**config.mk**
```make
export PLATFORM = ihp-sg13g2
export DESIGN_NAME = oloca_accumulator
export DESIGN_NICKNAME = d
export VERILOG_FILES = /design/src/rtl/oloca_pkg.sv /design/src/rtl/oloca_var_adder.sv /design/src/rtl/oloca_accumulator.sv
export SDC_FILE = /design/constraint.sdc
export NUM_CORES = 1
export LEC_CHECK = 0
export BUFFER_PORTS_ARGS = -buffer_cell sg13g2_buf_4
export CAP_MARGIN = 20
export CORE_UTILIZATION = 55
export CTS_CLUSTER_DIAMETER = 40
export CTS_CLUSTER_SIZE = 7
export DETAILED_ROUTE_END_ITERATION = 7
export PLACE_DENSITY = 0.76
export SYNTH_ARGS = -nofsm -noshare
export SYNTH_HDL_FRONTEND = slang
export SYNTH_SLANG_ARGS = --single-unit
```
**constraint.sdc**
```tcl
create_clock -name clk -period 3.54 [get_ports clk]
set_clock_uncertainty 0.1 [all_clocks]
set_input_delay 0.531 -clock clk [delete_from_list [all_inputs] [get_ports clk]]
set_output_delay 0.531 -clock clk [all_outputs]
set_load 0.01 [all_outputs]
```
**src/rtl/oloca_pkg.sv**
```systemverilog
// oloca_pkg
// Shared definitions for the OLOCA approximate accumulator:
//   - default parameter values
//   - accumulator state encoding (IDLE / ACCUM)
//   - clamp_k: limits a run-time imprecise-width request to the legal range
package oloca_pkg;

  localparam int DEF_DATA_WIDTH    = 16;
  localparam int DEF_ACC_WIDTH     = 32;
  localparam int DEF_MAX_IMPRECISE = 16;
  localparam int DEF_CNT_WIDTH     = 8;

  typedef enum logic {
    IDLE  = 1'b0,
    ACCUM = 1'b1
  } state_t;

  // Requests above the largest legal imprecise width saturate to it.
  function automatic int clamp_k(input int sel, input int max_k);
    return (sel > max_k) ? max_k : sel;
  endfunction

endpackage

```
**src/rtl/oloca_var_adder.sv**
```systemverilog
// oloca_var_adder
// Combinational OLOCA-style approximate adder with a run-time imprecise width.
//   a, b : WIDTH-bit unsigned operands
//   k    : imprecise width request (clamped to MAX_IMPRECISE internally)
//   sum  : WIDTH-bit approximate sum
//   ovf  : carry out of the top bit
// For k > 0 the low k bits are not added:
//   bits below k-2 are forced to one, bits k-2 and k-1 are a|b, and the carry
//   into bit k is a[k-1]|b[k-1]. Bits k and up form an exact ripple adder.
// k = 0 degenerates to a plain exact adder.
module oloca_var_adder
  import oloca_pkg::*;
#(
  parameter int WIDTH         = DEF_ACC_WIDTH,
  parameter int MAX_IMPRECISE = DEF_MAX_IMPRECISE,
  parameter int KW            = $clog2(MAX_IMPRECISE + 1)
) (
  input  logic [WIDTH-1:0] a,
  input  logic [WIDTH-1:0] b,
  input  logic [KW-1:0]    k,
  output logic [WIDTH-1:0] sum,
  output logic             ovf
);

  int   k_eff;
  logic carry;

  always_comb begin
    k_eff = clamp_k(int'(k), MAX_IMPRECISE);
    carry = 1'b0;
    sum   = '0;
    for (int i = 0; i < WIDTH; i++) begin
      if (i < k_eff) begin
        // Imprecise region: only the top two bits look at the operands.
        if (i + 2 < k_eff) begin
          sum[i] = 1'b1;
        end else begin
          sum[i] = a[i] | b[i];
        end
        carry = (i == k_eff - 1) ? (a[i] | b[i]) : 1'b0;
      end else begin
        sum[i] = a[i] ^ b[i] ^ carry;
        carry  = (a[i] & b[i]) | (carry & (a[i] ^ b[i]));
      end
    end
    ovf = carry;
  end

endmodule

```
**src/rtl/oloca_accumulator.sv**
```systemverilog
// oloca_accumulator
// Streaming approximate accumulator: sums groups of unsigned beats framed by
// in_first / in_last, one beat per clock, saturating on overflow.
// Ports:
//   clk, rst_n           clock (rising edge), async active-low reset
//   imp_sel              imprecise width k, sampled on a group's opening beat
//   in_valid/in_ready    input beat handshake
//   in_data              input operand (zero-extended to ACC_WIDTH)
//   in_first/in_last     group framing
//   out_valid/out_ready  result handshake
//   out_data             group sum (saturated to all ones)
//   out_sat              group saturated at least once
//   out_count            beats in group (saturating)
// Handshake: a transfer happens on a rising edge where valid && ready. A held
// result (out_valid && !out_ready) stalls every input beat; a new result may
// be loaded on the same edge the old one is accepted.
module oloca_accumulator
  import oloca_pkg::*;
#(
  parameter int DATA_WIDTH    = DEF_DATA_WIDTH,
  parameter int ACC_WIDTH     = DEF_ACC_WIDTH,
  parameter int MAX_IMPRECISE = DEF_MAX_IMPRECISE,
  parameter int CNT_WIDTH     = DEF_CNT_WIDTH,
  parameter int SEL_WIDTH     = $clog2(MAX_IMPRECISE + 1)
) (
  input  logic                  clk,
  input  logic                  rst_n,
  input  logic [SEL_WIDTH-1:0]  imp_sel,
  input  logic                  in_valid,
  output logic                  in_ready,
  input  logic [DATA_WIDTH-1:0] in_data,
  input  logic                  in_first,
  input  logic                  in_last,
  output logic                  out_valid,
  input  logic                  out_ready,
  output logic [ACC_WIDTH-1:0]  out_data,
  output logic                  out_sat,
  output logic [CNT_WIDTH-1:0]  out_count
);

  localparam logic [CNT_WIDTH-1:0] CNT_MAX = {CNT_WIDTH{1'b1}};

  state_t                 state_q, state_d;
  logic [ACC_WIDTH-1:0]   acc_q, acc_d;
  logic                   sticky_q, sticky_d;
  logic [CNT_WIDTH-1:0]   cnt_q, cnt_d;
  logic [SEL_WIDTH-1:0]   k_q, k_d;
  logic                   out_valid_q, out_valid_d;
  logic [ACC_WIDTH-1:0]   out_data_q, out_data_d;
  logic                   out_sat_q, out_sat_d;
  logic [CNT_WIDTH-1:0]   out_count_q, out_count_d;

  logic                   accept;
  logic                   open_beat;
  logic [ACC_WIDTH-1:0]   add_a, add_b, add_sum, result;
  logic [SEL_WIDTH-1:0]   add_k;
  logic                   add_ovf;
  logic                   sticky_base;
  logic [CNT_WIDTH-1:0]   cnt_upd;

  assign in_ready  = rst_n & ~(out_valid_q & ~out_ready);
  assign accept    = in_valid & in_ready;
  assign open_beat = in_first | (state_q == IDLE);

  // An opening beat goes through the adder as an exact 0 + in_data, so a
  // group always starts from the exact operand value.
  assign add_a = open_beat ? '0 : acc_q;
  assign add_b = ACC_WIDTH'(in_data);
  assign add_k = open_beat ? '0 : k_q;

  oloca_var_adder #(
    .WIDTH         (ACC_WIDTH),
    .MAX_IMPRECISE (MAX_IMPRECISE),
    .KW            (SEL_WIDTH)
  ) u_adder (
    .a   (add_a),
    .b   (add_b),
    .k   (add_k),
    .sum (add_sum),
    .ovf (add_ovf)
  );

  assign result      = add_ovf ? '1 : add_sum;
  assign sticky_base = open_beat ? 1'b0 : sticky_q;
  assign cnt_upd     = open_beat ? CNT_WIDTH'(1)
                     : ((cnt_q == CNT_MAX) ? CNT_MAX : cnt_q + CNT_WIDTH'(1));

  always_comb begin
    state_d     = state_q;
    acc_d       = acc_q;
    sticky_d    = sticky_q;
    cnt_d       = cnt_q;
    k_d         = k_q;
    out_valid_d = out_valid_q;
    out_data_d  = out_data_q;
    out_sat_d   = out_sat_q;
    out_count_d = out_count_q;

    if (out_valid_q && out_ready) begin
      out_valid_d = 1'b0;
    end

    if (accept) begin
      if (open_beat) begin
        k_d = SEL_WIDTH'(clamp_k(int'(imp_sel), MAX_IMPRECISE));
      end
      if (in_last) begin
        out_valid_d = 1'b1;
        out_data_d  = result;
        out_sat_d   = sticky_base | add_ovf;
        out_count_d = cnt_upd;
        acc_d       = '0;
        sticky_d    = 1'b0;
        cnt_d       = '0;
        state_d     = IDLE;
      end else begin
        acc_d    = result;
        sticky_d = sticky_base | add_ovf;
        cnt_d    = cnt_upd;
        state_d  = ACCUM;
      end
    end
  end

  always_ff @(posedge clk or negedge rst_n) begin
    if (!rst_n) begin
      state_q     <= IDLE;
      acc_q       <= '0;
      sticky_q    <= 1'b0;
      cnt_q       <= '0;
      k_q         <= '0;
      out_valid_q <= 1'b0;
      out_data_q  <= '0;
      out_sat_q   <= 1'b0;
      out_count_q <= '0;
    end else begin
      state_q     <= state_d;
      acc_q       <= acc_d;
      sticky_q    <= sticky_d;
      cnt_q       <= cnt_d;
      k_q         <= k_d;
      out_valid_q <= out_valid_d;
      out_data_q  <= out_data_d;
      out_sat_q   <= out_sat_d;
      out_count_q <= out_count_d;
    end
  end

  assign out_valid = out_valid_q;
  assign out_data  = out_data_q;
  assign out_sat   = out_sat_q;
  assign out_count = out_count_q;

endmodule

```
==> results of run 1 <==
==> cell usage in the layout (no fill, tap or decap), types with 2 or more instances in the layout <==
cell type / count
o21ai_1: 131
nand2_1: 101
dfrbpq_1: 89
buf_1: 81
buf_4: 70
a21oi_1: 69
nor2_1: 61
inv_1: 49
and2_1: 38
nand3_1: 35
nand2b_1: 25
a221oi_1: 23
nand4_1: 23
and3_1: 21
a22oi_1: 21
nor3_1: 20
a21o_1: 18
buf_16: 16
xnor2_1: 13
or2_1: 12
mux2_1: 12
nor4_1: 10
nand3b_1: 10
nor2b_1: 9
xor2_1: 9
or3_1: 7
buf_2: 5
and4_1: 4
nor2b_2: 2
nor4_2: 2
or4_1: 2
==> sequential cells by signal, indices dropped and copies added, names as in the netlist <==
register   count
acc_q         32
out_data      32
sticky_q       1
state_q        1
out_sat        1
out_count      8
k_q            5
cnt_q          8
out_valid      1
==> power breakdown <==
| group | total (mW) | internal [mW] | switching [mW] |
|---|---|---|---|
| Sequential | 1.58 | 1.52 | 0.0675 |
| Combinational | 0.594 | 0.246 | 0.348 |
| Clock | 1.01 | 0.682 | 0.325 |
==> worst min-delay path, cell delays in order (launching register included) <==
cell and delay, ns:
dfrbpq_1 0.18, nand2_1 0.04, o21ai_1 0.04
==> layout make-up <==
| class | instances | area [um2] | share of cell area |
|---|---|---|---|
| clock buffers | 17 | 749 | 0.0549 |
| clock inverters | 7 | 38.1 | 0.00279 |
| inverters | 42 | 229 | 0.0167 |
| multi-input cells | 682 | 6630 | 0.486 |
| flip-flops and latches | 89 | 4360 | 0.319 |
| repair buffers | 156 | 1650 | 0.121 |
==> per-layer routing <==
layer   routed length (um)  global-route usage
Metal5                   6                   0
Metal2               13100               0.274
Metal3               11800               0.168
Metal4                1780             0.00508
==> kinds of logic after synthesis <==
group / synth area share
buffers and inverters: 0.0901
flip-flops: 0.361
XOR/XNOR: 0.0264
AND/OR/NAND/NOR: 0.289
AO/OA/AOI/OAI: 0.216
multiplexers: 0.0180
==> final timing paths <==
path | from | endpoint | slack (ns) | cells past startpoint
setup reg to reg | state_q | out_data[21] | 0.38 | 18
setup / recovery | state_q | out_data[21] | 0.38 | 18
hold reg to reg | out_data[10] | out_data[10] | 0.19 | 2
max in group asynchronous | rst_n | k_q[2] | 2.19 | 4
hold / removal | out_data[10] | out_data[10] | 0.19 | 2
min in group asynchronous | rst_n | out_data[24] | 0.34 | 1
==> stage by stage <==
stage	setup WS (ns)	instances	area, um2
floorplan	0.861	909	12100
global placement	0.388	969	12900
detailed placement	0.248	969	12900
CTS	0.452	993	13700
global route	0.0679	993	13700
finish	0.377	993	13700
==> results.yml, run 1 <==
outcome:
  status: "complete, but fails checks"
  violations: "fanout limit"
floorplanning:
  dieWidth_um: 183
  rows: 38
  io_pins: 70
  tap_cells: 0
  fp.dieH_um: 183
  core-area_um2: 21200
  initial_utilization: 0.569
  dieArea_um2: 33600
timing:
  slew_headroom: 0.820
  worst-slew-pin-transition_ns: 0.451
  hold_ws_ns: 0.187
  final_hold_viol_count: 0
  drv_slew: 0
  fanout_violations: 1
  fmax_mhz: 316
  rsz0062_at_grt: "no"
  fin_tns_setup_ns: 0
  period_share: 0.894
  timing.final.crit_period_ns: 3.16
  setup_viol: 0
power_and_ir_drop:
  p_per_area_nw_per_um2: 233
  p_leak_nw: 550
  total_power_mw: 3.18
  peakVddDrop_mv: 2.87
global_route:
  overflow: 0
  grt_max_degree: 17
  antenna_found_initial: 0
  grt_usage: 0.109
  grt_pass1_wl_um: 43300
  grt_pass1_vias: 6726
worst_setup_path:
  cp_slowest_cell: "dfrbpq_1"
  cp_num_buf_inv: 6
  crit_type: "flip-flop to flip-flop"
  worstPathRequired_ns: 3.60
  cp.arrival_ns: 3.22
  crit_chain: "nor2b_2 > buf_2 > buf_1 > buf_1 > o21ai_1 > a21o_1 > a221oi_1 > or4_1 > and2_1 > nand3b_1 > and3_1 > a221oi_1 > buf_2 > buf_2 > buf_1 > nand2_1 > or2_1 > a22oi_1"
  start_kind: "flip-flop"
  cp-end-kind: "flip-flop"
  slowest_delay_ns: 0.27
  crit_family: "simple AND/OR/NAND/NOR gates"
  path_max_fanout: 8
routing:
  detail_route.vias_per_cell: 7.01
  wl_um: 26700
  wire_per_inst_um: 26.9
  dr.pass1.iters: 4
  drtIter0Drc: 451
  ant_nets: 0
  vias: 6959
  drc_errors: 0
logic_synthesis:
  yosysTopAreaCell: "dfrbpq_1"
  syn_nets: 936
  synthFlopType: "dfrbpq_1"
  synth_seq_area_share: 0.361
  synthCells: 909
  avgSynthCellArea_um2: 13.3
  synth.most_common_cell: "o21ai_1"
  synthDistinctLibCells: 35
  synth.top_cells.by_area: "dfrbpq_1 36%, o21ai_1 9.8%, nand2_1 6.1%"
  ys_warn_count: 1
  netlist_top_cells_count: "131 x o21ai_1, 101 x nand2_1, 89 x dfrbpq_1, 69 x a21oi_1, 66 x buf_1"
  synth_seq_cells: 89
  syn_area_um2: 12100
  synth_top_cell_area_share: 0.361
clock_tree:
  root_buffer: "buf_8"
  clock_latency_ns: 0.30
  cts_tree: "done"
  clk_pin_slew_ns: 0.03
  post_cts_resized: 0
  clock-sinks: 89
  clockBufferDepth: 2
  cts_made_buffers: 17
  ctsHoldBuffers: 0
  htreeDepth: 4
  postCtsSetupRepairBufs: 0
place:
  hpwl_um: 20900
  place.gp.congestion: 0.559
  io_buffer_count: 69
layout:
  final_util: 0.643
  fin_nets: 1015
  drive_above_1_share: 0.101
  syn_to_final_growth_pct: 13.1
  fillers: 1115
  antenna_cells: 0
run:
  drv_cap: 0
hold_path:
  hp-class: "flip-flop to flip-flop"
Note: power is estimated with default switching activity, not from simulation.
==> run 2, diff against run 1 <==
Settings changed: CORE_UTILIZATION 55 to 40, PLACE_DENSITY 0.76 to default.
==> run 2 against run 1 <==
Effect of this change:
- the flow still finishes with violations (fanout limit)
- highest routed layer unchanged
- sequential share of layout area down 0.11 points
- final cell count up 0.81%
- combinational power about the same
- via count down 3.6%
- clock power about the same
- clock-buffer cell count unchanged
- die area up 30%
- critical path depth unchanged
- global-route usage down 2.4 points
- critical path type unchanged
- critical endpoint is now out_data[18]
- non-clock buffer count up 8
- worst hold slack worse by 0.0011 ns
- cell area up 0.36%
==> results.yml, run 2 (synthesized netlist as in run 1, its figures left out) <==
timing:
  fanout_violations: 1
  timing.final.ws_setup_ns: 0.434
  slew_headroom: 0.828
  setup_viol: 0
  rsz0062_at_grt: "no"
  timing.final.crit_period_ns: 3.11
  fin_tns_setup_ns: 0
  fmax_mhz: 322
  period_share: 0.877
  worst-slew-pin-transition_ns: 0.432
  drv_slew: 0
  final_hold_viol_count: 0
power_and_ir_drop:
  p_leak_nw: 1060
  total_power_mw: 3.19
  p_per_area_nw_per_um2: 232
  peakVddDrop_mv: 4.38
place:
  hpwl_um: 21700
  place.gp.congestion: 0.521
  io_buffer_count: 69
  dp_slack_ns: 0.252
clock_tree:
  htreeDepth: 4
  cts_made_buffers: 17
  clockBufferDepth: 2
  postCtsSetupRepairBufs: 0
  ctsHoldBuffers: 0
  cts_tree: "done"
  clk_pin_slew_ns: 0.03
  clock-sinks: 89
  root_buffer: "buf_8"
  post_cts_resized: 0
  clock_latency_ns: 0.31
worst_setup_path:
  cp-end-kind: "flip-flop"
  crit_type: "flip-flop to flip-flop"
  cp.arrival_ns: 3.17
  cp_slowest_cell: "dfrbpq_1"
  path_common_cell: "buf_1"
  crit_family: "buffers and inverters"
  crit_chain: "nor2b_2 > buf_1 > buf_1 > buf_1 > buf_1 > o21ai_1 > nor3_1 > nand2b_1 > a21oi_1 > nor3_1 > nand2_1 > a221oi_1 > buf_2 > buf_1 > buf_1 > a21o_1 > a21oi_1 > o21ai_1"
  slowest_delay_ns: 0.25
  path_max_fanout: 8
  worstPathRequired_ns: 3.60
  cp_num_buf_inv: 7
  start_kind: "flip-flop"
layout:
  antenna_cells: 0
  syn_to_final_growth_pct: 13.5
  layout_common_cells: "131 x o21ai_1, 101 x nand2_1, 91 x buf_1"
  seq_area_um2: 4360
  final_common_cell: "o21ai_1"
  fillers: 1810
  drive_above_1_share: 0.0979
  multiInputGateArea_um2: 6630
  fin_nets: 1023
routing:
  ant_nets: 0
  detail_route.vias_per_cell: 6.70
  wl_metal4_um: 893
  route.metal3.wl_um: 12600
  drc_errors: 0
  wl_um: 27600
  wl_metal2_um: 14100
  vias: 6705
  drtIter0Drc: 494
  dr.pass1.iters: 5
  wire_per_inst_um: 27.6
global_route:
  grt_max_degree: 17
  overflow: 0
  grt_pass1_wl_um: 42700
  grt_usage: 0.0844
  antenna_found_initial: 0
  grt_pass1_vias: 6685
floorplanning:
  dieWidth_um: 209
  io_pins: 70
  fp.dieH_um: 209
  dieArea_um2: 43600
  core-area_um2: 29500
  tap_cells: 0
  rows: 45
  initial_utilization: 0.410
outcome:
  violations: "fanout limit"
  status: "complete, but fails checks"
run:
  drv_cap: 0
hold_path:
  hp-class: "flip-flop to flip-flop"
## run 2: cell types whose count changed in the layout (fill, tap and decap cells not counted)
cell,delta
buf_1,+10
buf_2,-1
buf_4,-1
## run 2: power breakdown
part | switching (mW) | internal [mW]
clock network | 0.321 | 0.682
registers | 0.0701 | 1.52
logic | 0.348 | 0.247
## run 2: layer usage
layer / global-route usage / share of wire
Metal2: 0.205 / 0.51
Metal3: 0.138 / 0.46
Metal4: 0.000613 / 0.032
Metal5: 0 / 0.000073
## run 2: final timing paths
| kind | from | end | slack (ns) | cells after the start |
|---|---|---|---|---|
| max | state_q | out_data[18] | 0.43 | 18 |
| min | out_data[2] | out_data[2] | 0.19 | 2 |
| max reg2reg | state_q | out_data[18] | 0.43 | 18 |
| min reg2reg | out_data[2] | out_data[2] | 0.19 | 2 |
| max in group asynchronous | rst_n | out_data[25] | 1.86 | 6 |
| min in group asynchronous | rst_n | out_data[1] | 0.35 | 1 |
## run 2: per-stage QoR
stage / area [um2] / hold WS (ns) / utilization / cells
after floorplan: 12100 / 0.162 / - / 909
after global placement: 12900 / 0.172 / 0.438 / 977
after detailed placement: 12900 / 0.179 / 0.438 / 977
after CTS: 13700 / 0.189 / 0.465 / 1001
after global routing: 13700 / 0.202 / 0.465 / 1001
final: 13700 / 0.186 / 0.465 / 1001
## run 2: final cells by class
class                   count  area share
repair buffers            164       0.124
multi-input cells         682       0.484
flip-flops and latches     89       0.318
clock inverters             7     0.00278
clock buffers              17      0.0547
inverters                  42      0.0167
## run 2: worst register-to-register path, stage by stage (launching register included)
cell and delay, ns:
dfrbpq_1 0.25, nor2b_2 0.21, buf_1 0.17, buf_1 0.18, buf_1 0.17, buf_1 0.18, o21ai_1 0.09, nor3_1 0.20
nand2b_1 0.14, a21oi_1 0.07, nor3_1 0.19, nand2_1 0.09, a221oi_1 0.10, buf_2 0.13, buf_1 0.16, buf_1 0.20
a21o_1 0.14, a21oi_1 0.09, o21ai_1 0.10
